Note: the PDK is modified. The flow below ran on IHP SG13G2 with a modified .lib file, in which the cells' delays, pin capacitances and power were randomly rescaled. The results are therefore not those of the original IHP SG13G2. The other PDK files (.lef, .gds, wire RC) are unchanged.

**config.mk**
```make
export PLATFORM = ihp-sg13g2
export DESIGN_NAME = alpha_trim_ctrl_flat
export DESIGN_NICKNAME = d
export VERILOG_FILES = /design/src/rtl/alpha_trim_pkg.sv /design/src/rtl/alpha_trim_ctrl_if.sv /design/src/rtl/const_div_seq.sv /design/src/rtl/alpha_trim_ctrl.sv /design/src/flat_wrapper.sv
export SDC_FILE = /design/constraint.sdc
export NUM_CORES = 1
export LEC_CHECK = 0
export ABC_AREA = 1
export CORE_MARGIN = 22
export CORE_UTILIZATION = 50
export DETAILED_ROUTE_END_ITERATION = 8
export DONT_BUFFER_PORTS = 1
export GPL_TIMING_DRIVEN = 0
export LIB_FILES = /design/modified/sg13g2_stdcell_typ_1p20V_25C.lib
export PLACE_DENSITY_LB_ADDON = 0.2
export SLEW_MARGIN = 0
export SYNTH_ARGS = -nofsm -noshare
export SYNTH_HDL_FRONTEND = slang
export SYNTH_SLANG_ARGS = --single-unit
```
**constraint.sdc**
```tcl
create_clock -name clk -period 4 [get_ports clk]
set_clock_uncertainty 0.05 [all_clocks]
set_input_delay 0.2 -clock clk [delete_from_list [all_inputs] [get_ports clk]]
set_output_delay 0.2 -clock clk [all_outputs]
set_load 0.005 [all_outputs]
```
**src/rtl/alpha_trim_pkg.sv**
```systemverilog
// Shared definitions for the alpha-trimmed-mean sequencer: default geometry,
// derived widths and the one-hot state encoding.
package alpha_trim_pkg;

  localparam int DN_DEF       = 25;
  localparam int DW_DEF       = 8;
  localparam int TRIM_DEF     = 4;
  localparam int SW_DEF       = $clog2(DN_DEF);
  localparam int SORT_TIMEOUT = 15;

  // Number of ranks that survive trimming, and the accumulator width that can
  // hold KEEP full-scale elements without overflow.
  function automatic int keep_count(input int dn, input int trim);
    return dn - 2 * trim;
  endfunction

  function automatic int sum_width(input int dw, input int keep);
    return dw + $clog2(keep + 1);
  endfunction

  localparam int KEEP = keep_count(DN_DEF, TRIM_DEF);
  localparam int KW   = $clog2(KEEP + 1);
  localparam int SUMW = sum_width(DW_DEF, KEEP);

  localparam logic [6:0] ST_IDLE    = 7'b0000001;
  localparam logic [6:0] ST_LAUNCH  = 7'b0000010;
  localparam logic [6:0] ST_WAIT    = 7'b0000100;
  localparam logic [6:0] ST_CAPTURE = 7'b0001000;
  localparam logic [6:0] ST_ACCUM   = 7'b0010000;
  localparam logic [6:0] ST_DIV     = 7'b0100000;
  localparam logic [6:0] ST_OUT     = 7'b1000000;

  typedef enum logic [6:0] {
    S_IDLE    = ST_IDLE,
    S_LAUNCH  = ST_LAUNCH,
    S_WAIT    = ST_WAIT,
    S_CAPTURE = ST_CAPTURE,
    S_ACCUM   = ST_ACCUM,
    S_DIV     = ST_DIV,
    S_OUT     = ST_OUT
  } state_t;

endpackage

```
**src/rtl/alpha_trim_ctrl_if.sv**
```systemverilog
// Bus bundle between the window generator, the rank sorter, the downstream
// consumer and the alpha-trim sequencer. The slave view is the sequencer.
interface alpha_trim_ctrl_if
  import alpha_trim_pkg::*;
#(
  parameter int DN = DN_DEF,
  parameter int DW = DW_DEF,
  parameter int SW = $clog2(DN)
) ();

  logic              win_valid;
  logic              win_ready;
  logic [DW*DN-1:0]  win_data;
  logic              sort_sig;
  logic [DW*DN-1:0]  sort_data;
  logic              sort_finish;
  logic [SW*DN-1:0]  sequence_sorted;
  logic              mean_valid;
  logic              mean_ready;
  logic [DW-1:0]     mean_data;
  logic              err_timeout;

  modport slave (
    input  win_valid, win_data, sort_finish, sequence_sorted, mean_ready,
    output win_ready, sort_sig, sort_data, mean_valid, mean_data, err_timeout
  );

  modport master (
    output win_valid, win_data, sort_finish, sequence_sorted, mean_ready,
    input  win_ready, sort_sig, sort_data, mean_valid, mean_data, err_timeout
  );

endinterface

```
**src/rtl/const_div_seq.sv**
```systemverilog
// Start/done restoring divider by a constant. One quotient bit per cycle,
// DIVIDEND_W cycles after start; done is high during the final iteration so
// the quotient is ready on the following cycle and held until the next start.
module const_div_seq #(
  parameter int DIVIDEND_W = 13,
  parameter int DIVISOR    = 17,
  parameter int QW         = 8
) (
  input  logic                  clk,
  input  logic                  rst,
  input  logic                  start,
  input  logic [DIVIDEND_W-1:0] dividend,
  output logic                  done,
  output logic [QW-1:0]         quotient
);

  localparam int RW = $clog2(DIVISOR + 1);
  localparam int CW = $clog2(DIVIDEND_W + 1);
  localparam logic [RW-1:0] DIV_LO = RW'(DIVISOR);

  logic [DIVIDEND_W-1:0] dvd;
  logic [RW-1:0]         rem;
  logic [CW-1:0]         cnt;
  logic                  busy;
  logic [RW:0]           trial;
  logic                  fits;

  assign trial    = {rem, dvd[DIVIDEND_W-1]};
  assign fits     = (trial >= {1'b0, DIV_LO});
  assign done     = busy && (cnt == CW'(1));
  assign quotient = dvd[QW-1:0];

  // Shift one dividend bit into the remainder per cycle, subtracting the divisor when it fits.
  always_ff @(posedge clk) begin
    if (rst) begin
      busy <= 1'b0;
      cnt  <= '0;
      dvd  <= '0;
      rem  <= '0;
    end else if (start) begin
      busy <= 1'b1;
      cnt  <= CW'(DIVIDEND_W);
      dvd  <= dividend;
      rem  <= '0;
    end else if (busy) begin
      rem  <= fits ? (trial[RW-1:0] - DIV_LO) : trial[RW-1:0];
      dvd  <= {dvd[DIVIDEND_W-2:0], fits};
      cnt  <= cnt - 1'b1;
      if (cnt == CW'(1)) busy <= 1'b0;
    end
  end

endmodule

```
**src/rtl/alpha_trim_ctrl.sv**
```systemverilog
// Alpha-trim sequencer: takes a window, launches the rank sorter, sums the
// kept middle ranks one per cycle and divides by the kept count with
// round-half-up. Optional sorter watchdog: define ALPHA_TRIM_TIMEOUT_EN to
// fall back to the centre element (flagged by err_timeout) when the sorter
// does not finish in time.
module alpha_trim_ctrl
  import alpha_trim_pkg::*;
#(
  parameter int DN   = DN_DEF,
  parameter int DW   = DW_DEF,
  parameter int SW   = $clog2(DN),
  parameter int TRIM = TRIM_DEF
) (
  input logic               clk,
  input logic               rst,
  alpha_trim_ctrl_if.slave  bus
);

  localparam int KEEP_N = keep_count(DN, TRIM);
  localparam int SUMW_N = sum_width(DW, KEEP_N);
  localparam logic [SW-1:0] K_FIRST = SW'(TRIM);
  localparam logic [SW-1:0] K_LAST  = SW'(DN - 1 - TRIM);

  state_t            state, next_state;
  logic [DW*DN-1:0]  sort_data_q;
  logic [SW*DN-1:0]  seq_q;
  logic [SW-1:0]     k;
  logic [SUMW_N-1:0] sum, sum_next, dividend;
  logic [SW-1:0]     cur_idx;
  logic [DW-1:0]     elem, div_q;
  logic              ready_en, win_ready_c, div_start, div_done, last_rank;

  assign cur_idx   = seq_q[k*SW +: SW];
  assign elem      = sort_data_q[cur_idx*DW +: DW];
  assign sum_next  = sum + SUMW_N'(elem);
  assign dividend  = sum_next + SUMW_N'(KEEP_N / 2);
  assign last_rank = (k == K_LAST);

`ifdef ALPHA_TRIM_TIMEOUT_EN
  localparam int TW = $clog2(SORT_TIMEOUT + 1);
  logic [TW-1:0] wait_cnt;
  logic          timeout_hit, timeout_q;
  logic [DW-1:0] centre;

  assign timeout_hit = (wait_cnt == TW'(SORT_TIMEOUT - 1));
  assign centre      = sort_data_q[(DN/2)*DW +: DW];

  // Count WAIT cycles from zero on each entry and remember a watchdog abort until the result is taken.
  always_ff @(posedge clk) begin
    if (rst) begin
      wait_cnt  <= '0;
      timeout_q <= 1'b0;
    end else begin
      if (state != S_WAIT) wait_cnt <= '0;
      else                 wait_cnt <= wait_cnt + 1'b1;
      if (state == S_WAIT && !bus.sort_finish && timeout_hit) timeout_q <= 1'b1;
      else if (state == S_OUT && bus.mean_ready)              timeout_q <= 1'b0;
    end
  end

  assign bus.mean_data   = (state == S_OUT) ? (timeout_q ? centre : div_q) : '0;
  assign bus.err_timeout = timeout_q;
`else
  assign bus.mean_data   = (state == S_OUT) ? div_q : '0;
  assign bus.err_timeout = 1'b0;
`endif

  // State register.
  always_ff @(posedge clk) begin
    if (rst) state <= S_IDLE;
    else     state <= next_state;
  end

  // Next-state decode and the per-state strobes.
  always_comb begin
    next_state     = state;
    win_ready_c    = 1'b0;
    bus.sort_sig   = 1'b0;
    bus.mean_valid = 1'b0;
    div_start      = 1'b0;
    unique case (state)
      S_IDLE: begin
        win_ready_c = ready_en;
        if (bus.win_valid && ready_en) next_state = S_LAUNCH;
      end
      S_LAUNCH: begin
        bus.sort_sig = 1'b1;
        next_state   = S_WAIT;
      end
      S_WAIT: begin
        if (bus.sort_finish) next_state = S_CAPTURE;
`ifdef ALPHA_TRIM_TIMEOUT_EN
        else if (timeout_hit) next_state = S_OUT;
`endif
      end
      S_CAPTURE: next_state = S_ACCUM;
      S_ACCUM: begin
        if (last_rank) begin
          div_start  = 1'b1;
          next_state = S_DIV;
        end
      end
      S_DIV: begin
        if (div_done) next_state = S_OUT;
      end
      S_OUT: begin
        bus.mean_valid = 1'b1;
        if (bus.mean_ready) next_state = S_IDLE;
      end
      default: next_state = S_IDLE;
    endcase
  end

  assign bus.win_ready = win_ready_c;
  assign bus.sort_data = sort_data_q;

  // Window latch, rank snapshot, rank counter and accumulator; ready_en keeps win_ready low in the reset cycle.
  always_ff @(posedge clk) begin
    if (rst) begin
      sort_data_q <= '0;
      seq_q       <= '0;
      k           <= '0;
      sum         <= '0;
      ready_en    <= 1'b0;
    end else begin
      ready_en <= 1'b1;
      case (state)
        S_IDLE: if (bus.win_valid && win_ready_c) sort_data_q <= bus.win_data;
        S_CAPTURE: begin
          seq_q <= bus.sequence_sorted;
          k     <= K_FIRST;
          sum   <= '0;
        end
        S_ACCUM: begin
          sum <= sum_next;
          k   <= k + 1'b1;
        end
        default: ;
      endcase
    end
  end

  const_div_seq #(
    .DIVIDEND_W(SUMW_N),
    .DIVISOR   (KEEP_N),
    .QW        (DW)
  ) u_div (
    .clk     (clk),
    .rst     (rst),
    .start   (div_start),
    .dividend(dividend),
    .done    (div_done),
    .quotient(div_q)
  );

endmodule

```
**src/flat_wrapper.sv**
```systemverilog
// flat-port wrapper written by rule: the top's interface ports become plain ports
module alpha_trim_ctrl_flat import alpha_trim_pkg::*;
#(
  parameter int DN   = DN_DEF,
  parameter int DW   = DW_DEF,
  parameter int SW   = $clog2(DN),
  parameter int TRIM = TRIM_DEF
)
  (clk, rst, bus_win_valid, bus_win_data, bus_sort_finish, bus_sequence_sorted, bus_mean_ready, bus_win_ready, bus_sort_sig, bus_sort_data, bus_mean_valid, bus_mean_data, bus_err_timeout);
  alpha_trim_ctrl_if #(.DN(DN), .DW(DW), .SW(SW)) bus_i ();
  input logic clk;
  input logic rst;
  input wire logic [$bits(bus_i.win_valid)-1:0] bus_win_valid;
  input wire logic [$bits(bus_i.win_data)-1:0] bus_win_data;
  input wire logic [$bits(bus_i.sort_finish)-1:0] bus_sort_finish;
  input wire logic [$bits(bus_i.sequence_sorted)-1:0] bus_sequence_sorted;
  input wire logic [$bits(bus_i.mean_ready)-1:0] bus_mean_ready;
  output wire logic [$bits(bus_i.win_ready)-1:0] bus_win_ready;
  output wire logic [$bits(bus_i.sort_sig)-1:0] bus_sort_sig;
  output wire logic [$bits(bus_i.sort_data)-1:0] bus_sort_data;
  output wire logic [$bits(bus_i.mean_valid)-1:0] bus_mean_valid;
  output wire logic [$bits(bus_i.mean_data)-1:0] bus_mean_data;
  output wire logic [$bits(bus_i.err_timeout)-1:0] bus_err_timeout;
  assign bus_i.win_valid = bus_win_valid;
  assign bus_i.win_data = bus_win_data;
  assign bus_i.sort_finish = bus_sort_finish;
  assign bus_i.sequence_sorted = bus_sequence_sorted;
  assign bus_i.mean_ready = bus_mean_ready;
  assign bus_win_ready = bus_i.win_ready;
  assign bus_sort_sig = bus_i.sort_sig;
  assign bus_sort_data = bus_i.sort_data;
  assign bus_mean_valid = bus_i.mean_valid;
  assign bus_mean_data = bus_i.mean_data;
  assign bus_err_timeout = bus_i.err_timeout;
  alpha_trim_ctrl #(.DN(DN), .DW(DW), .SW(SW), .TRIM(TRIM)) u_core (.clk(clk), .rst(rst), .bus(bus_i));
endmodule
```
**ihp-sg13g2_excerpts/config.mk**
```make
# From ihp-sg13g2/config.mk (excerpt)
# A value set with ?= is a default, which the design's own settings replace.
export DONT_USE_CELLS += \
sg13g2_lgcp_1 \
sg13g2_sighold \
sg13g2_slgcp_1 \
sg13g2_dfrbp_2
export MIN_ROUTING_LAYER    ?= Metal2
export MAX_ROUTING_LAYER    ?= Metal5
```
**ihp-sg13g2_excerpts/tech.lef**
```lef
# From ihp-sg13g2/lef/sg13g2_tech.lef (excerpt)
LAYER Metal1
  TYPE ROUTING ;
  DIRECTION HORIZONTAL ;
  PITCH 0.42 ;
  WIDTH 0.16 ;
END Metal1
LAYER Metal2
  TYPE ROUTING ;
  DIRECTION VERTICAL ;
  PITCH 0.48 ;
  WIDTH 0.20 ;
END Metal2
LAYER Metal3
  TYPE ROUTING ;
  DIRECTION HORIZONTAL ;
  PITCH 0.42 ;
  WIDTH 0.20 ;
END Metal3
LAYER Metal4
  TYPE ROUTING ;
  DIRECTION VERTICAL ;
  PITCH 0.48 ;
  WIDTH 0.20 ;
END Metal4
LAYER Metal5
  TYPE ROUTING ;
  DIRECTION HORIZONTAL ;
  PITCH 0.42 ;
  WIDTH 0.20 ;
END Metal5
# From ihp-sg13g2/lef/sg13g2_stdcell.lef (excerpt)
SITE CoreSite
  CLASS CORE ;
  SIZE 0.48 BY 3.78 ;
END CoreSite
```
**ihp-sg13g2_excerpts/setRC.tcl**
```tcl
# From ihp-sg13g2/setRC.tcl (excerpt)
# kohm/um and pF/um, for estimates until the routed wires are extracted.
set_layer_rc -layer Metal2 -resistance 2.53519E-03 -capacitance 1.69121E-04
set_layer_rc -layer Metal3 -resistance 1.54329E-03 -capacitance 1.82832E-04
set_layer_rc -layer Metal4 -resistance 6.31424E-04 -capacitance 1.66454E-04
set_layer_rc -layer Metal5 -resistance 6.84051E-04 -capacitance 8.57431E-05
set_wire_rc -signal -resistance 2.07259E-03 -capacitance 1.73072E-04
set_wire_rc -clock -resistance 2.48603E-03 -capacitance 1.44812E-04
```
**ihp-sg13g2_excerpts/modified/cells.lib**
```liberty
/* modified .lib (not the original values) */
/* An excerpt, not the whole library; the values are the modified ones that the flow read. Cells:
   for some kinds of gate, the type with the most total area after synthesis of the first run. It
   also covers part of the worst setup path after synthesis of the first run. Delay tables are given
   for some arcs of that path, cut to the rows and columns near its slews and loads. Where several
   tables fit an arc's edges, the slowest sets its delay; tables that set no delay on this path are
   left out. Further tables are examples, with their first few index points only. Everything else is
   left out. */
/* /design/modified/sg13g2_stdcell_typ_1p20V_25C.lib (modified) */
library (sg13g2_stdcell_typ_1p20V_25C) {
  delay_model : table_lookup;
  capacitive_load_unit (1,pf);
  leakage_power_unit : "1pW";
  time_unit : "1ns";
  voltage_unit : "1V";
  nom_voltage : 1.2;
  power_lut_template (POWER_7x7ds1) {
    variable_1 : input_transition_time;
    variable_2 : total_output_net_capacitance;
  }
  lu_table_template (TIMING_DELAY_7x7ds1) {
    variable_1 : input_net_transition;
    variable_2 : total_output_net_capacitance;
  }
  power_lut_template (passive_POWER_7x1ds1) {
    variable_1 : input_transition_time;
  }
  cell (sg13g2_a21oi_1) {
    area : 9.072;
    cell_leakage_power : 168.281;
    pin (Y) {
      direction : "output";
      function : "!((A1*A2)+B1)";
      timing () {
        related_pin : "A1";
        timing_sense : negative_unate;
        timing_type : combinational;
        cell_rise (TIMING_DELAY_7x7ds1) {
          index_1 ("0.0186, 0.0966, 0.174");
          index_2 ("0.001, 0.0234");
          values ( \
            "0.0286152, 0.109009", \
            "0.0443152, 0.128809", \
            "0.0529093, 0.145456" \
          );
        }
      }
      internal_power () {
        related_pin : "B1";
        rise_power (POWER_7x7ds1) {
          index_1 ("0.0186, 0.0966, 0.174");
          index_2 ("0.001, 0.0234, 0.039");
          values ( \
            "0.00238116, 0.00285625, 0.00281243", \
            "0.00231805, 0.00259201, 0.00264301", \
            "0.00248156, 0.00251073, 0.00257391" \
          );
        }
      }
    }
    pin (A1) {
      direction : "input";
      capacitance : 0.00434004;
      rise_capacitance : 0.00429972;
      fall_capacitance : 0.00438036;
    }
    pin (A2) {
      direction : "input";
      capacitance : 0.00439127;
      rise_capacitance : 0.00445798;
      fall_capacitance : 0.00432455;
    }
    pin (B1) {
      direction : "input";
      capacitance : 0.00414474;
      rise_capacitance : 0.00424627;
      fall_capacitance : 0.00404322;
    }
  }
  cell (sg13g2_and2_1) {
    area : 9.072;
    cell_leakage_power : 262.835;
    pin (X) {
      direction : "output";
      function : "(A*B)";
      timing () {
        related_pin : "A";
        timing_sense : positive_unate;
        timing_type : combinational;
        cell_fall (TIMING_DELAY_7x7ds1) {
          index_1 ("0.0186, 0.0966");
          index_2 ("0.001, 0.0234, 0.039");
          values ( \
            "0.0355197, 0.0707477, 0.0927499", \
            "0.0566606, 0.0927669, 0.114858" \
          );
        }
      }
    }
    pin (A) {
      direction : "input";
      capacitance : 0.00241543;
      rise_capacitance : 0.00241715;
      fall_capacitance : 0.0024137;
    }
    pin (B) {
      direction : "input";
      capacitance : 0.00240931;
      rise_capacitance : 0.00246002;
      fall_capacitance : 0.0023586;
    }
  }
  cell (sg13g2_buf_1) {
    area : 7.2576;
    cell_leakage_power : 163.269;
    pin (X) {
      direction : "output";
      function : "A";
    }
    pin (A) {
      direction : "input";
      capacitance : 0.00221812;
      rise_capacitance : 0.00224688;
      fall_capacitance : 0.00218937;
    }
  }
  cell (sg13g2_buf_8) {
    area : 23.5872;
    pin (X) {
      direction : "output";
      function : "A";
      timing () {
        related_pin : "A";
        timing_sense : positive_unate;
        timing_type : combinational;
        cell_rise (TIMING_DELAY_7x7ds1) {
          index_1 ("0.0186, 0.0966");
          index_2 ("0.001, 0.1872");
          values ( \
            "0.0391093, 0.0900977", \
            "0.0655749, 0.117387" \
          );
        }
      }
    }
    pin (A) {
      direction : "input";
      capacitance : 0.00839446;
      rise_capacitance : 0.00853467;
      fall_capacitance : 0.00825427;
    }
  }
  cell (sg13g2_dfrbpq_1) {
    area : 48.9888;
    cell_leakage_power : 525.831;
    pin (Q) {
      direction : "output";
      function : "IQ";
      timing () {
        related_pin : "CLK";
        timing_sense : non_unate;
        timing_type : rising_edge;
        cell_fall (TIMING_DELAY_7x7ds1) {
          index_1 ("0.0186, 0.0966");
          index_2 ("0.001, 0.0234");
          values ( \
            "0.124971, 0.169386", \
            "0.155434, 0.199951" \
          );
        }
      }
    }
    pin (CLK) {
      direction : "input";
      capacitance : 0.00384986;
      rise_capacitance : 0.0041274;
      fall_capacitance : 0.00352605;
      internal_power () {
        rise_power (passive_POWER_7x1ds1) {
          index_1 ("0.0186, 0.0966, 0.174");
          values ( \
            "0.0106049, 0.0102341, 0.0102594" \
          );
        }
      }
    }
    pin (D) {
      direction : "input";
      capacitance : 0.00197327;
      rise_capacitance : 0.00195925;
      fall_capacitance : 0.00198731;
    }
    pin (RESET_B) {
      direction : "input";
      capacitance : 0.00707046;
      rise_capacitance : 0.00708426;
      fall_capacitance : 0.00705895;
    }
    ff (IQ,IQN) {
      clear : "RESET_B'";
      clocked_on : "CLK";
      next_state : "D";
    }
  }
  cell (sg13g2_inv_1) {
    area : 5.4432;
    cell_leakage_power : 83.7943;
    pin (Y) {
      direction : "output";
      function : "!(A)";
      timing () {
        related_pin : "A";
        timing_sense : negative_unate;
        timing_type : combinational;
        cell_fall (TIMING_DELAY_7x7ds1) {
          index_1 ("0.0186, 0.0966");
          index_2 ("0.001, 0.0234");
          values ( \
            "0.0149129, 0.0541111", \
            "0.0297632, 0.0883875" \
          );
        }
      }
    }
    pin (A) {
      direction : "input";
      capacitance : 0.00289612;
      rise_capacitance : 0.00294839;
      fall_capacitance : 0.00284387;
    }
  }
  cell (sg13g2_mux2_1) {
    area : 18.144;
    cell_leakage_power : 317.777;
    pin (X) {
      direction : "output";
      function : "(!S*A0)+(S*A1)";
      timing () {
        related_pin : "A0";
        timing_sense : positive_unate;
        timing_type : combinational;
        cell_rise (TIMING_DELAY_7x7ds1) {
          index_1 ("0.0186, 0.0966");
          index_2 ("0.001, 0.0234, 0.039");
          values ( \
            "0.0505456, 0.0957274, 0.124127", \
            "0.0732667, 0.118661, 0.147123" \
          );
        }
      }
    }
    pin (A0) {
      direction : "input";
      capacitance : 0.00380935;
      rise_capacitance : 0.00386752;
      fall_capacitance : 0.00375117;
    }
    pin (A1) {
      direction : "input";
      capacitance : 0.00395192;
      rise_capacitance : 0.00400985;
      fall_capacitance : 0.00389398;
    }
    pin (S) {
      direction : "input";
      capacitance : 0.00691892;
      rise_capacitance : 0.00698233;
      fall_capacitance : 0.00685552;
    }
  }
  cell (sg13g2_nand2_1) {
    area : 7.2576;
    cell_leakage_power : 122.681;
    pin (Y) {
      direction : "output";
      function : "!(A*B)";
      timing () {
        related_pin : "B";
        timing_sense : negative_unate;
        timing_type : combinational;
        cell_rise (TIMING_DELAY_7x7ds1) {
          index_1 ("0.0186, 0.0966");
          index_2 ("0.001, 0.0234");
          values ( \
            "0.0264791, 0.090237", \
            "0.0522366, 0.133473" \
          );
        }
      }
    }
    pin (A) {
      direction : "input";
      capacitance : 0.0032611;
      rise_capacitance : 0.00330823;
      fall_capacitance : 0.00321397;
    }
    pin (B) {
      direction : "input";
      capacitance : 0.00336528;
      rise_capacitance : 0.00349851;
      fall_capacitance : 0.00323203;
    }
  }
  cell (sg13g2_nor2_1) {
    area : 7.2576;
    cell_leakage_power : 129.361;
    pin (Y) {
      direction : "output";
      function : "!(A+B)";
    }
    pin (A) {
      direction : "input";
      capacitance : 0.0031319;
      rise_capacitance : 0.00310255;
      fall_capacitance : 0.00316126;
    }
    pin (B) {
      direction : "input";
      capacitance : 0.00300663;
      rise_capacitance : 0.00308255;
      fall_capacitance : 0.0029307;
    }
  }
  cell (sg13g2_nor2_2) {
    area : 10.8864;
    pin (Y) {
      direction : "output";
      function : "!(A+B)";
      timing () {
        related_pin : "B";
        timing_sense : negative_unate;
        timing_type : combinational;
        cell_fall (TIMING_DELAY_7x7ds1) {
          index_1 ("0.0186, 0.0966");
          index_2 ("0.001, 0.0234, 0.039");
          values ( \
            "0.0167935, 0.0404688, 0.0552967", \
            "0.0328383, 0.0739923, 0.093024" \
          );
        }
      }
    }
    pin (A) {
      direction : "input";
      capacitance : 0.00597742;
      rise_capacitance : 0.00593033;
      fall_capacitance : 0.00602451;
    }
    pin (B) {
      direction : "input";
      capacitance : 0.00577245;
      rise_capacitance : 0.00592365;
      fall_capacitance : 0.00562124;
    }
  }
  cell (sg13g2_o21ai_1) {
    area : 9.072;
    cell_leakage_power : 225.419;
    pin (Y) {
      direction : "output";
      function : "!((A1+A2)*B1)";
      timing () {
        related_pin : "A2";
        timing_sense : negative_unate;
        timing_type : combinational;
        cell_fall (TIMING_DELAY_7x7ds1) {
          index_1 ("0.0186, 0.0966, 0.174");
          index_2 ("0.001, 0.0234");
          values ( \
            "0.0235934, 0.0802038", \
            "0.0375394, 0.101245", \
            "0.0451628, 0.118591" \
          );
        }
      }
      internal_power () {
        related_pin : "B1";
        rise_power (POWER_7x7ds1) {
          index_1 ("0.0186, 0.0966");
          index_2 ("0.001, 0.0234");
          values ( \
            "0.0029517, 0.0038468", \
            "0.00268439, 0.00343542" \
          );
        }
      }
    }
    pin (A1) {
      direction : "input";
      capacitance : 0.00465274;
      rise_capacitance : 0.00478057;
      fall_capacitance : 0.00452491;
    }
    pin (A2) {
      direction : "input";
      capacitance : 0.00461003;
      rise_capacitance : 0.00486801;
      fall_capacitance : 0.00435205;
    }
    pin (B1) {
      direction : "input";
      capacitance : 0.00442929;
      rise_capacitance : 0.00455348;
      fall_capacitance : 0.0043051;
    }
  }
  cell (sg13g2_or2_1) {
    area : 9.072;
    cell_leakage_power : 157.406;
    pin (X) {
      direction : "output";
      function : "(A+B)";
      timing () {
        related_pin : "A";
        timing_sense : positive_unate;
        timing_type : combinational;
        cell_rise (TIMING_DELAY_7x7ds1) {
          index_1 ("0.0186, 0.0966");
          index_2 ("0.001, 0.0234");
          values ( \
            "0.0496027, 0.10766", \
            "0.0823068, 0.140825" \
          );
        }
      }
    }
    pin (A) {
      direction : "input";
      capacitance : 0.00259219;
      rise_capacitance : 0.00258227;
      fall_capacitance : 0.0026021;
    }
    pin (B) {
      direction : "input";
      capacitance : 0.00241198;
      rise_capacitance : 0.00246641;
      fall_capacitance : 0.00235753;
    }
  }
  cell (sg13g2_tiehi) {
    area : 7.2576;
    cell_leakage_power : 69.0987;
    pin (L_HI) {
      direction : "output";
      function : "1";
    }
  }
  cell (sg13g2_xnor2_1) {
    area : 14.5152;
    cell_leakage_power : 362.267;
    pin (Y) {
      direction : "output";
      function : "!(A^B)";
      timing () {
        related_pin : "B";
        timing_sense : positive_unate;
        timing_type : combinational;
        when : "A";
        cell_rise (TIMING_DELAY_7x7ds1) {
          index_1 ("0.0186, 0.0966");
          index_2 ("0.001, 0.0234");
          values ( \
            "0.0490118, 0.0971251", \
            "0.0722383, 0.121437" \
          );
        }
      }
    }
    pin (A) {
      direction : "input";
      capacitance : 0.00781429;
      rise_capacitance : 0.00786042;
      fall_capacitance : 0.00776815;
    }
    pin (B) {
      direction : "input";
      capacitance : 0.00707275;
      rise_capacitance : 0.00710236;
      fall_capacitance : 0.00704314;
    }
  }
}
```
The following results are with the modified .lib, not the original.
======== Word level (Yosys, flattened, before mapping) ========
Index checks and enable logic that the tools add are counted.
operators by class
  multiplexer cells ....................... 23
  $mul .................................... 1
  add/subtract/negate cells ............... 5
  eq/ne operators ......................... 14
  shifts and indexed selects .............. 2
  reduce and logical (&&, ||, !) cells .... 8
  magnitude comparators ................... 1
operators by type and width
  operator                 number
  $shiftx A200 B9 Y8       1
  $shiftx A125 B9 Y5       1
  $pmux W7 S7              1
  $mux W7                  5
  $mux W13                 2
  $pmux W13 S2             1
  $add A13 B4 Y13 const B  1
  $add A13 B8 Y13          1
  $pmux W5 S2              1
  $mux W1                  9
  $mul A5 B3 Y8 const B    1
  $mux W4                  2
  $mux W8                  1
  $eq A7 B1 Y1 const B     1
  $eq A7 B2 Y1 const B     1
  $eq A7 B3 Y1 const B     1
  $eq A7 B4 Y1 const B     1
  $eq A7 B5 Y1 const B     1
  $eq A7 B6 Y1 const B     1
  $eq A7 B7 Y1 const B     1
  $ge A6 B5 Y1 const B     1
  $ne A2 B1 Y1 const B     3
  $add A5 B1 Y5 const B    1
  $eq A5 B5 Y1 const B     1
  other kinds (10)         14
storage, ports and cells
  register bits ........................... 374
  output and inout port bits .............. 212
  input port bits ......................... 330
  word-level logic and storage cells ...... 65

======== Logic depth before layout (Yosys ltp) ========
Gate-level depths: netlist of the first run.
  depth in word-level cells ............... 6
  mapped depth ............................ 35
  gate-level depth less buffers ........... 29

======== Modules after synthesis ========
A second synthesis of the first run with hierarchy kept.
unflattened totals
  cell total of the unflattened synthesis .. 2,430
  area, all modules ....................... 36,608.4 um^2
modules (own cells, without submodules)
  module           cells each  area each (um^2)  sequential area each (um^2)  instances
  alpha_trim_ctrl  2,292       34,435.2          17,195.1                     1
  const_div_seq    138         2,173.2           1,126.7                      1

======== Least setup slack after synthesis of the first run ========
OpenSTA, ideal clock, no wires.
  path kind ............................... register -> register
  from .................................... register u_core.k[1]
  to ...................................... register u_core.u_div.dvd[12]
  arrival time ............................ 2.043 ns
  clock period less this slack ............ 2.190 ns
  library setup time ...................... 0.097 ns
  stages on the path, launching flop included .. 34
  setup slack ............................. 1.810 ns
  required time ........................... 3.853 ns
  path buffers ............................ 9
  cell sequence ........................... dfrbpq_1 > buf_16 > buf_16 > nor2_2 > buf_8 > and2_1 > nor2_2 > a21oi_2 > inv_1 > nand2_1 > o21ai_1 > buf_8 > buf_16 > buf_16 > buf_8 > buf_16 > o21ai_1 > a21oi_1 > nor3_2 > a21oi_1 > or2_1 > buf_2 > and2_1 > xnor2_1 > nand2_2 > a21oi_2 > o21ai_1 > a21oi_2 > nand2_2 > nor2_2 > and3_2 > xnor2_1 > o21ai_1 > a21oi_1
between the ends
  word-level cells in the longest chain between the ends .. 6
  elaborated cells on any way between the ends .. 10
  classes of those cells .................. add/sub: 2; mul: 1; eq/ne: 1; shift: 2; mux: 3; reduce/logical: 1
ends and longest elaborated chain
  item                    RTL line                source
  start, declared         alpha_trim_ctrl.sv:27   logic [SW-1:0] k;
  start signal, assigned  alpha_trim_ctrl.sv:136  k <= k + 1'b1;
  $mul A5 B3 Y8           alpha_trim_ctrl.sv:33   assign cur_idx = seq_q[k*SW +: SW];
  $shiftx A125 B9 Y5      alpha_trim_ctrl.sv:33
  $shiftx A200 B9 Y8      alpha_trim_ctrl.sv:34   assign elem = sort_data_q[cur_idx*DW +: DW];
  $add A13 B8 Y13         alpha_trim_ctrl.sv:35   assign sum_next = sum + SUMW_N'(elem);
  $add A13 B4 Y13         alpha_trim_ctrl.sv:36   assign dividend = sum_next + SUMW_N'(KEEP_N / 2);
  $mux W13                const_div_seq.sv:40     end else if (start) begin
  end signal, assigned    const_div_seq.sv:43     dvd <= dividend;
  end signal, assigned    const_div_seq.sv:47     dvd <= {dvd[DIVIDEND_W-2:0], fits};
  end, declared           const_div_seq.sv:21     logic [DIVIDEND_W-1:0] dvd;
Parallel ways exist; a longest one is shown, timed or not.
A chain may end at the register's enable or synchronous reset.

======== Worst setup path after layout of the first run ========
Same ends and word-level chain as after synthesis.

======== The excerpt's cells in the synthesized netlist of the first run ========
instances and area
  library cell      number  total area (um^2)
  dfrbpq_1          374     18,321.8
  a21oi_1           500     4,536.0
  o21ai_1           436     3,955.4
  inv_1             461     2,509.3
  buf_1             142     1,030.6
  buf_8             31      731.2
  nand2_1           89      645.9
  nor2_1            83      602.4
  mux2_1            11      199.6
  nor2_2            15      163.3
  and2_1            17      154.2
  xnor2_1           10      145.2
  or2_1             1       9.1
  tiehi             1       7.3
  other types (25)  264     3,399.4
  all cells         2,435   36,410.6

======== Cell delays on the worst setup path before layout of the first run ========
OpenSTA, ideal clock, no wires.
start of the path
  path kind ............................... register -> register
  launch clock arrival .................... 0.0000 ns
arc by arc
  library cell    timing arc  edge in and out  input transition (ns)  fanout  output load (pF)  arc delay (ns)  arrival at the output (ns)
  dfrbpq_1        CLK to Q    rise to fall     0.0000                 1       0.0164            0.1483          0.1483
  buf_16          A to X      fall to fall     0.0476                 4       0.0509            0.0601          0.2084
  buf_16          A to X      fall to fall     0.0185                 10      0.0301            0.0478          0.2561
  nor2_2          B to Y      fall to rise     0.0151                 4       0.0198            0.0740          0.3301
  buf_8           A to X      rise to rise     0.0838                 10      0.0620            0.0781          0.4082
  and2_1          A to X      rise to rise     0.0324                 1       0.0059            0.0549          0.4631
  nor2_2          B to Y      rise to fall     0.0240                 1       0.0086            0.0264          0.4895
  a21oi_2         A2 to Y     fall to rise     0.0271                 2       0.0089            0.0471          0.5366
  inv_1           A to Y      rise to fall     0.0416                 1       0.0032            0.0238          0.5604
  nand2_1         B to Y      fall to rise     0.0158                 1       0.0049            0.0365          0.5969
  o21ai_1         A2 to Y     rise to fall     0.0330                 1       0.0082            0.0449          0.6418
  buf_8           A to X      fall to fall     0.0406                 7       0.0401            0.0612          0.7029
  (+10 left out)  -           -                -                      -       -                 -               -
  and2_1          A to X      fall to fall     0.0197                 2       0.0164            0.0600          1.3265
  xnor2_1         A to Y      fall to rise     0.0382                 3       0.0128            0.0947          1.4212
  nand2_2         A to Y      rise to fall     0.1011                 2       0.0108            0.0755          1.4967
  a21oi_2         B1 to Y     fall to rise     0.0577                 2       0.0076            0.0449          1.5416
  o21ai_1         B1 to Y     rise to fall     0.0386                 3       0.0191            0.0698          1.6114
  a21oi_2         B1 to Y     fall to rise     0.0780                 2       0.0146            0.0626          1.6740
  nand2_2         B to Y      rise to fall     0.0570                 2       0.0127            0.0723          1.7463
  nor2_2          B to Y      fall to rise     0.0593                 3       0.0121            0.0672          1.8135
  and3_2          A to X      rise to rise     0.0623                 2       0.0102            0.0941          1.9076
  xnor2_1         B to Y      rise to rise     0.0303                 1       0.0049            0.0608          1.9684
  o21ai_1         A2 to Y     rise to fall     0.0535                 1       0.0044            0.0389          2.0073
  a21oi_1         A1 to Y     fall to rise     0.0348                 1       0.0020            0.0354          2.0426
end of the path
  arrival time ............................ 2.0426 ns
  required time ........................... 3.8527 ns
  setup slack ............................. 1.8101 ns

The following results are with the modified .lib, not the original.
==> key figures, run 1 <==
Outcome
  – Status: completed

Clock network
  – Longest Clk Path Bufs: 3
  – Clk sinks: 374
  – TritonCTS clock tree: done
  – H-tree levels: 3
  – Setup Fix Bufs, Post-CTS: 0
  – CTS Root Cell: buf_8
  – Worst-Skew Late Latency: 0.23 ns
  – Reg clk slew, reported paths: 0.02 ns
  – CTS Buf Count: 56

Pwr
  – Comb pwr share: 0.105
  – Clk pwr share: 0.412
  – Sequential share of power: 0.482
  – Sw power: 2.18 mW
  – Worst vdd ir: 10,200 uV
  – Pwr dens: 241 mW/mm^2
  – Leakage: 2390 nW
  – Internal power: 9.27 mW
  – Final Power: 11.5 mW
  – Sw Share: 0.191

Timing
  – Sum Neg Setup Slack: 0 ns
  – Post-layout minimum cycle time: 3.78 ns
  – Worst slew pin tran: 0.396 ns
  – RSZ-0062 raised after global routing: false
  – Endpoints failing hold: 0
  – Fin worst setup slack: 0.219 ns
  – Max Freq: 264 MHz
  – Max-fanout violation count: 0
  – Final Cycle Share: 0.945
  – Setup violators final: 0
  – Max Slew Vio Count: 0
  – Hold_ws: 0.0211 ns
  – Slew Limit Headroom: 0.842

Synth
  – Dominant cell type by area after synthesis: dfrbpq_1
  – Largest family of logic cells by synthesized area: compound AO/OA/AOI/OAI gates
  – Post-synthesis sequential area ratio: 0.503
  – Post-Synthesis Cell Area: 0.0364 sq mm
  – Synth area leaders: dfrbpq_1, a21oi_1, o21ai_1
  – Prevailing post-synth register cell: dfrbpq_1
  – Unique masters post-synth: 39
  – Post-synthesis simple-gate area fraction: 0.0746
  – Post-Syn Instances: 2,435
  – Yosys top cell area share: 0.503
  – Xor/xnor share of the synthesized area: 0.00678
  – Synth Register Bits: 374
  – Syn. warnings: 1
  – Post-synthesis compound-gate area fraction: 0.270
  – Post-synthesis mux area share: 0.00548
  – Mean area per synthesized cell: 15.0 sq um

Floorplan
  – Starting Density: 0.503
  – CORE AREA: 0.0724 sq mm
  – Die area: 0.0985 sq mm
  – Tap Cells: 0
  – DIE WIDTH: 314 um
  – Top-level I/O count: 542
  – Die height: 314 um
  – Rows: 71

Critical path
  – Worst Path Arrival: 3.86 ns
  – Worst Setup End Kind: flip-flop
  – RR Startpoint: u_core.k[1]$_SDFFE_PP0P_
  – Worst R2R End: u_core.u_div.dvd[12]$_SDFFE_PP0P_
  – Worst r2r path cells: 35
  – CP max stage cell: buf_1
  – FF-to-FF setup slack: 0.22 ns
  – CP max FO: 8
  – CP required: 4.08 ns
  – CP max stage delay: 0.22 ns
  – Critical Path Start Type: flip-flop
  – Setup CP Type: flip-flop to flip-flop

Route
  – Drt first pass iters: 5
  – DRC errors left: 0
  – DR WL/cell: 37.3 um
  – Total number of vias: 20,900
  – Antenna-violating nets left: 0
  – Total wire length: 124 mm
  – Initial drt markers: 1,892
  – Vias per cell: 6.29

Placed design
  – PortBufs: 0
  – Placed cells: 2,971
  – Pre-CTS setup slack: -0.565 ns
  – DP HPWL: 97.5 mm
  – Placed cell area: 0.0403 sq mm
  – RD Place Congestion: 0.605

Final layout
  – Util after Layout: 0.658
  – Nets: 3,656
  – Share of cells above drive strength 1: 0.0610
  – Synth-to-Final Area Change: 30.7%
  – Antenna cells: 0
  – Finished Layout Cells: 3,326
  – Design Area, Final: 0.0476 sq mm

Run
  – Max-cap violation count: 0

Global route
  – Pin count of the biggest net entering global routing: 9
  – Gr ovfl total: 0
  – GRT Overall Usage: 0.160
  – Vias in the first global route: 20,400
  – Initial antenna violation count: 0
  – First-pass GRT wire length: 174 mm

Worst hold path
  – Tightest Hold Check Type: input pin to flip-flop
  – Hold path depth: 2
  – Hold path startpoint: bus_sequence_sorted[16]
  – Hold worst-path end: u_core.seq_q[16]$_SDFFE_PP0P_
-- worst max-delay path by stage --
| stage | slack [ns] | to | cells after the start | startpoint |
|---|---|---|---|---|
| 2_1_floorplan | 1.81 | u_core.u_div.dvd[12]$_SDFFE_PP0P_ | 33 | u_core.k[1]$_SDFFE_PP0P_ |
| 3_3_place_gp | 1.28 | u_core.u_div.dvd[12]$_SDFFE_PP0P_ | 34 | u_core.k[1]$_SDFFE_PP0P_ |
| 3_5_place_dp | -0.57 | u_core.u_div.dvd[12]$_SDFFE_PP0P_ | 41 | u_core.k[1]$_SDFFE_PP0P_ |
| 4_1_cts | 0.03 | u_core.u_div.dvd[12]$_SDFFE_PP0P_ | 42 | u_core.k[1]$_SDFFE_PP0P_ |
| 5_1_grt | 0.02 | u_core.u_div.dvd[12]$_SDFFE_PP0P_ | 42 | u_core.k[1]$_SDFFE_PP0P_ |
| 6_report | 0.22 | u_core.u_div.dvd[12]$_SDFFE_PP0P_ | 35 | u_core.k[1]$_SDFFE_PP0P_ |
-- cells in the final DEF, fill, tap and decap left out, drive strengths merged, types with 11 or more instances in the layout --
master	netlist	routed
a21oi	521	521
a221oi	16	16
a22oi	69	69
and2	17	17
and3	13	13
buf	204	425
dfrbpq	374	374
dlygate4sd3	0	297
inv	469	469
mux2	11	11
nand2	97	97
nand2b	25	25
nand3	13	13
nor2	98	98
nor2b	12	12
nor3	28	28
o21ai	436	436
tiehi	1	374
-- repair_timing --
item,4_1_cts,5_1_grt
endpoints found under the hold margin,291,6
gates resized for setup,8,8
hold buffers,291,6
pin swaps,0,0
endpoints found under the setup margin,14,10
-- cell families (layout without fill, tap and decap cells) --
kind of cell | Yosys count | in the layout
simple gates | 312 | 312
buf+inv | 673 | 1191
compound gates | 1046 | 1046
other cells | 2 | 375
mux | 11 | 11
xor+xnor | 17 | 17
flops | 374 | 374
-- critical path, delay by kind of cell (launching register included) --
family / cells / cell delay (ns)
flip-flops: 1 / 0.16
multiplexers: 1 / 0.15
AND/OR/NAND/NOR: 9 / 0.83
AO/OA/AOI/OAI: 10 / 0.75
buffers and inverters: 14 / 1.65
XOR/XNOR: 1 / 0.08
-- routing by layer --
metal / vias up / GRT usage / wire length, um
Metal5: - / 0.000868 / 668
Metal4: 48 / 0.0128 / 9170
Metal3: 1200 / 0.255 / 55200
Metal2: 9928 / 0.385 / 59100
Metal1: 9752 / - / -
-- state kept, by name, summed over array words and instances (netlist names) --
name / cells
u_core.bus.sort_data: 200
u_core.seq_q: 125
u_core.sum: 13
u_core.u_div.dvd: 13
u_core.state: 7
u_core.k: 5
u_core.u_div.rem: 5
u_core.u_div.cnt: 4
u_core.ready_en: 1
u_core.u_div.busy: 1
-- cell type report --
cell class                      count  area, sq um
Timing Repair Buffer              460         6060
Sequential cell                   374        18300
Clock buffer                       58         2410
Tie cell                          375         2720
Inverter                          469         2610
Fill cell                        3436        24800
Buffer                            204         2470
Multi-Input combinational cell   1386        13000
-- power groups by stage --
stage               sequential (mW)  combinational, mW  clock, mW
floorplan                      5.38              0.627          0
global placement               5.55              0.774          0
detailed placement             5.55              0.854          0
CTS                            5.52               1.16       4.69
global route                   5.55               1.29       4.82
finish                         5.53               1.21       4.72
-- Yosys cell counts, drive strengths merged (7+ instances only) --
library cell  instances
a21oi               521
inv                 469
o21ai               436
dfrbpq              374
buf                 204
nor2                 98
nand2                97
a22oi                69
nor3                 28
nand2b               25
and2                 17
a221oi               16
and3                 13
nand3                13
nor2b                12
mux2                 11
xnor2                10
xor2                  7
Power figures use the tool's default switching activity.
==> inputs of run 2 (changes only) <==
Settings changed: SETUP_SLACK_MARGIN set to 0.5.
The following results are with the modified .lib, not the original.
==> key figures, run 2 (synthesis results as in run 1) <==
Outcome
  – Status: completed

Final layout
  – Commonest non-fill, non-tap cell in the layout: a21oi_1
  – Antenna cells: 0 (unchanged)
  – Max reg flops: 200 (unchanged)
  – Synth-to-Final Area Change: 31.2%
  – Commonest cells after routing, fill and taps aside: a21oi_1, inv_1, o21ai_1
  – Storage element area: 0.0183 sq mm (unchanged)
  – Nets: 3,660 (+0.11%)
  – Design Area, Final: 0.0478 sq mm (+0.33%)
  – Util after Layout: 0.660 (+0.00218)
  – Share of cells above drive strength 1: 0.0679 (+0.00683)
  – Fillcell total: 3,419 (-0.49%)
  – Footprint of the multi-input gates: 0.0130 sq mm (+0.18%)

Floorplan
  – DIE WIDTH: 314 um (unchanged)
  – CORE AREA: 0.0724 sq mm (unchanged)
  – Rows: 71 (unchanged)
  – Die area: 0.0985 sq mm (unchanged)
  – Starting Density: 0.503 (unchanged)
  – Die height: 314 um (unchanged)
  – Tap Cells: 0 (unchanged)
  – Top-level I/O count: 542 (unchanged)

Route
  – Total wire length: 124 mm (about the same)
  – Drt first pass iters: 5 (unchanged)
  – Antenna-violating nets left: 0 (unchanged)
  – Total number of vias: 20,900 (-0.11%)
  – DR WL/cell: 37.3 um (about the same)
  – Initial drt markers: 1,695 (-10%)
  – Routed wl Metal3: 55.5 mm (+0.43%)
  – Vias per cell: 6.28 (-0.23%)
  – Metal2 wire length: 59.0 mm (about the same)
  – DRC errors left: 0 (unchanged)
  – Metal4 wire len: 9.26 mm (+0.98%)

Pwr
  – Internal power: 9.27 mW (about the same)
  – Sw Share: 0.191 (+0.000202)
  – Sw power: 2.19 mW (+0.14%)
  – Pwr dens: 240 mW/mm^2 (-0.29%)
  – Worst vdd ir: 10,200 uV (-0.45%)
  – Comb pwr share: 0.106 (about the same)
  – Leakage: 2380 nW (-0.19%)
  – Final Power: 11.5 mW (about the same)
  – Sequential share of power: 0.482 (about the same)
  – Clk pwr share: 0.412 (about the same)

Timing
  – Endpoints failing hold: 0 (unchanged)
  – Final Cycle Share: 0.829 (-0.116)
  – Slew Limit Headroom: 0.845 (+0.00284)
  – Max-fanout violation count: 0 (unchanged)
  – Setup violators final: 0 (unchanged)
  – Worst slew pin tran: 0.389 ns (-0.00713 ns)
  – RSZ-0062 raised after global routing: false
  – Hold_ws: 0.0207 ns (-0.000376 ns)
  – Max Freq: 301 MHz (+14%)
  – Max Slew Vio Count: 0 (unchanged)
  – Post-layout minimum cycle time: 3.32 ns (-0.464 ns)

Critical path
  – Worst R2R End: u_core.u_div.dvd[12]$_SDFFE_PP0P_
  – Top cell by count, worst path: buf_4
  – CP max stage cell: dfrbpq_1
  – CP max stage delay: 0.17 ns (-0.05 ns)
  – Worst Setup End Kind: flip-flop
  – RR Startpoint: u_core.k[1]$_SDFFE_PP0P_
  – CP required: 4.08 ns (about the same)
  – CP max FO: 8 (unchanged)
  – Worst r2r path cells: 42 (+20%)
  – Setup CP Type: flip-flop to flip-flop
  – Critical Path Start Type: flip-flop
  – Worst Path Arrival: 3.40 ns (-0.46 ns)
  – FF-to-FF setup slack: 0.68 ns (+0.46 ns)

Clock network
  – CTS Buf Count: 56 (unchanged)
  – Longest Clk Path Bufs: 3 (unchanged)
  – Worst-Skew Late Latency: 0.23 ns (about the same)
  – CTS Root Cell: buf_8
  – H-tree levels: 3 (unchanged)
  – TritonCTS clock tree: done
  – Clk sinks: 374 (unchanged)
  – Reg clk slew, reported paths: 0.02 ns (about the same)

Worst hold path
  – Tightest Hold Check Type: input pin to flip-flop
  – Hold worst-path end: u_core.seq_q[16]$_SDFFE_PP0P_
  – Hold path depth: 2 (unchanged)
  – Hold path startpoint: bus_sequence_sorted[16]

Global route
  – Gr ovfl total: 0 (unchanged)
  – Vias in the first global route: 20,400 (-0.039%)
  – GRT Overall Usage: 0.160 (about the same)
  – Pin count of the biggest net entering global routing: 9 (unchanged)
  – Initial antenna violation count: 0 (unchanged)
  – First-pass GRT wire length: 174 mm (about the same)

Placed design
  – DP HPWL: 97.5 mm (unchanged)
  – RD Place Congestion: 0.605 (unchanged)
  – PortBufs: 0 (unchanged)
  – Placed cell area: 0.0403 sq mm (unchanged)

Run
  – Max-cap violation count: 0 (unchanged)
## run 2: cell types whose count changed in the layout (fill, tap and decap cells not counted), sizes merged
cell | previous run | this run
buf | 425 | 429
## run 2: layout make-up
class	count	area share
plain buffers	204	0.0517
clock buffers	58	0.0505
inverters	469	0.0547
multi-input cells	1386	0.273
flip-flops and latches	374	0.384
tie cells	375	0.0570
repair buffers	464	0.130
## run 2: worst max-delay path, delay by kind of cell (launching register included)
kind | cells | cell delay (ns)
flops | 1 | 0.17
xor+xnor | 1 | 0.08
compound gates | 9 | 0.57
buf+inv | 21 | 1.58
simple gates | 11 | 0.74
## run 2: how the worst max path moves through the flow
| stage | start | endpoint | depth (start not counted) |
|---|---|---|---|
| 4_1_cts | u_core.k[1]$_SDFFE_PP0P_ | u_core.u_div.dvd[12]$_SDFFE_PP0P_ | 39 |
| 2_1_floorplan | u_core.k[1]$_SDFFE_PP0P_ | u_core.u_div.dvd[12]$_SDFFE_PP0P_ | 33 |
| 3_5_place_dp | u_core.k[1]$_SDFFE_PP0P_ | u_core.u_div.dvd[12]$_SDFFE_PP0P_ | 41 |
| 3_3_place_gp | u_core.k[1]$_SDFFE_PP0P_ | u_core.u_div.dvd[12]$_SDFFE_PP0P_ | 34 |
| 6_report | u_core.k[1]$_SDFFE_PP0P_ | u_core.u_div.dvd[12]$_SDFFE_PP0P_ | 42 |
| 5_1_grt | u_core.k[1]$_SDFFE_PP0P_ | u_core.u_div.dvd[12]$_SDFFE_PP0P_ | 41 |
## run 2: routing by layer
layer | GRT usage | part of all wire
Metal5 | 0.000868 | 0.0039
Metal4 | 0.0125 | 0.075
Metal2 | 0.386 | 0.47
Metal3 | 0.255 | 0.45
## run 2: power groups by stage
stage	logic, mW	registers (mW)	clock network (mW)
after floorplan	0.627	5.38	0
after global placement	0.774	5.55	0
after detailed placement	0.854	5.55	0
after CTS	1.16	5.52	4.69
after global routing	1.29	5.55	4.82
final	1.21	5.53	4.72
## run 2: through the flow
step / TNS, ns / std cells / worst slack [ns]
global route: 0 / 3330 / 0.509
floorplan: 0 / 2808 / 1.81
global placement: 0 / 2808 / 1.28
CTS: 0 / 3320 / 0.514
detailed placement: -4.97 / 2971 / -0.565
finish: 0 / 3330 / 0.683
## run 2: what timing repair did
action                                 4_1_cts  5_1_grt
setup endpoints to repair                   18        9
endpoints found under the hold margin      291        6
resized for setup                           31       21
hold buffers                               291        6
setup buffers                                0        4
pin swaps                                    1        7
==> inputs of run 3 (changes only) <==
Clock period 4 ns to 2.8 ns, I/O delays scaled along.
The following results are with the modified .lib, not the original.
==> key figures, run 3 (synthesis results as in run 1) <==
Route
  – Vias per cell: 6.26 (-0.21%)
  – DR WL/cell: 37.2 um (-0.38%)
  – Drt first pass iters: 5 (unchanged)
  – Total wire length: 130 mm (+4.6%)
  – DRC errors left: 0 (unchanged)
  – Antenna-violating nets left: 0 (unchanged)
  – Initial drt markers: 1,937 (+14%)
  – Total number of vias: 21,900 (+4.7%)

Timing
  – Hold_ws: 0.101 ns (+0.0806 ns)
  – Setup violators final: 0 (unchanged)
  – Slew Limit Headroom: 0.844 (about the same)
  – Post-layout minimum cycle time: 2.78 ns (-0.541 ns)
  – Endpoints failing hold: 0 (unchanged)
  – Fin worst setup slack: 0.0234 ns (-0.659 ns)
  – Max-fanout violation count: 0 (unchanged)
  – Final Cycle Share: 0.992 (+0.162)
  – Sum Neg Setup Slack: 0 ns (unchanged)
  – Max Slew Vio Count: 0 (unchanged)
  – RSZ-0062 raised after global routing: true
  – Max Freq: 360 MHz (+19%)
  – Worst slew pin tran: 0.390 ns (+0.000944 ns)

Clock network
  – CTS Root Cell: buf_8
  – Worst-Skew Late Latency: 0.23 ns (about the same)
  – TritonCTS clock tree: done
  – CTS Buf Count: 56 (unchanged)
  – Clk sinks: 374 (unchanged)
  – Reg clk slew, reported paths: 0.02 ns (about the same)
  – Longest Clk Path Bufs: 3 (unchanged)
  – H-tree levels: 3 (unchanged)

Placed design
  – DP HPWL: 97.5 mm (unchanged)
  – RD Place Congestion: 0.605 (unchanged)
  – PortBufs: 0 (unchanged)
  – Pre-CTS setup slack: -1.77 ns (-1.20 ns)

Floorplan
  – Tap Cells: 0 (unchanged)
  – Starting Density: 0.503 (unchanged)
  – CORE AREA: 0.0724 sq mm (unchanged)
  – Top-level I/O count: 542 (unchanged)
  – DIE WIDTH: 314 um (unchanged)
  – Rows: 71 (unchanged)
  – Die area: 0.0985 sq mm (unchanged)
  – Die height: 314 um (unchanged)

Pwr
  – Leakage: 2260 nW (-5.0%)
  – Clk pwr share: 0.409 (-0.003)
  – Sequential share of power: 0.478 (-0.004)
  – Pwr dens: 324 mW/mm^2 (+35%)
  – Comb pwr share: 0.113 (+0.007)
  – Sw Share: 0.192 (+0.00104)
  – Worst vdd ir: 14,300 uV (+40%)
  – Final Power: 16.5 mW (+44%)
  – Sw power: 3.17 mW (+45%)
  – Internal power: 13.3 mW (+44%)

Critical path
  – FF-to-FF setup slack: 0.02 ns (-0.66 ns)
  – Critical Path Start Type: flip-flop
  – CP max stage cell: a221oi_1
  – CP required: 2.87 ns (-1.21 ns)
  – Worst Setup End Kind: flip-flop
  – Top cell by count, worst path: buf_1
  – CP max stage delay: 0.20 ns (+0.03 ns)
  – CP max FO: 8 (unchanged)
  – Worst Path Arrival: 2.85 ns (-0.55 ns)
  – Setup CP Type: flip-flop to flip-flop

Outcome
  – Status: completed

Global route
  – Pin count of the biggest net entering global routing: 9 (unchanged)
  – Gr ovfl total: 0 (unchanged)
  – Most Crowded Layer GR: Metal2
  – Initial antenna violation count: 0 (unchanged)
  – GRT Overall Usage: 0.166 (+0.00649)
  – Global routing Metal3 resource utilization: 0.260 (+0.00484)
  – Metal2 usage: 0.404 (+0.0179)
  – First-pass GRT wire length: 181 mm (+4.3%)
  – Vias in the first global route: 21,200 (+3.9%)
  – GR Util Metal4: 0.0184 (+0.00586)

Final layout
  – Synth-to-Final Area Change: 40.2%
  – Footprint of the multi-input gates: 0.0132 sq mm (+1.6%)
  – Nets: 3,825 (+4.5%)
  – Commonest non-fill, non-tap cell in the layout: a21oi_1
  – Fillcell total: 3,176 (-7.1%)
  – Commonest cells after routing, fill and taps aside: a21oi_1, inv_1, o21ai_1
  – Antenna cells: 0 (unchanged)
  – Max reg flops: 200 (unchanged)
  – Share of cells above drive strength 1: 0.0973 (+0.0294)
  – Storage element area: 0.0183 sq mm (about the same)

Run
  – Max-cap violation count: 0 (unchanged)

Worst hold path
  – Tightest Hold Check Type: input pin to flip-flop
## run 3: worst max-delay path: cells and delay by family (launching register included)
family | cells | cell delay [ns]
flip-flops | 1 | 0.15
XOR/XNOR | 2 | 0.22
AND/OR/NAND/NOR | 7 | 0.38
AO/OA/AOI/OAI | 6 | 0.50
buffers and inverters | 23 | 1.36
## run 3: worst paths after layout
kind / start / to / depth (start not counted)
worst max-delay path: u_core.k[1]$_SDFFE_PP0P_ / u_core.u_div.dvd[4]$_SDFFE_PP0P_ / 38
worst min-delay path: bus_win_valid / u_core.state[0]$_SDFFE_PP1P_ / 4
worst max register to register: u_core.k[1]$_SDFFE_PP0P_ / u_core.u_div.dvd[4]$_SDFFE_PP0P_ / 38
worst min register to register: u_core.u_div.cnt[1]$_SDFFE_PP0P_ / u_core.u_div.cnt[1]$_SDFFE_PP0P_ / 2
## run 3: area by class of cell
cell class | instances | share of cell area
Inverter | 469 | 0.0513
Buffer | 204 | 0.0535
Clock buffer | 58 | 0.0473
Timing Repair Buffer | 629 | 0.177
Sequential cell | 374 | 0.359
Multi-Input combinational cell | 1386 | 0.259
Tie cell | 375 | 0.0533
## run 3: repair_timing
action,CTS,global route
hold buffers,328,0
setup endpoints to repair,26,21
cloned,0,0
gates resized for setup,223,41
pin swaps,84,58
hold endpoints to repair,327,0
setup buffers,111,27
## run 3: power groups by stage
stage | registers (mW) | logic (mW) | clock network, mW
final | 7.90 | 1.87 | 6.75
after global routing | 7.93 | 1.98 | 6.89
after CTS | 7.89 | 1.76 | 6.70
after detailed placement | 7.93 | 1.22 | 0
after global placement | 7.93 | 1.11 | 0
after floorplan | 7.69 | 0.896 | 0
## run 3: metal layers
metal / routed length (um) / part of all wire / vias up
Metal2: 60700 / 0.47 / 10300
Metal1: - / - / 10100
Metal3: 56700 / 0.44 / 1408
Metal5: 519 / 0.0040 / -
Metal4: 12000 / 0.092 / 54
## run 3: stage by stage
| step | cells | cell area, sq um | utilization |
|---|---|---|---|
| after detailed placement | 2971 | 40300 | 0.557 |
| after CTS | 3468 | 50600 | 0.699 |
| after global placement | 2808 | 39100 | 0.540 |
| after global routing | 3495 | 51100 | 0.705 |
| after floorplan | 2808 | 39100 | - |
| final | 3495 | 51100 | 0.705 |
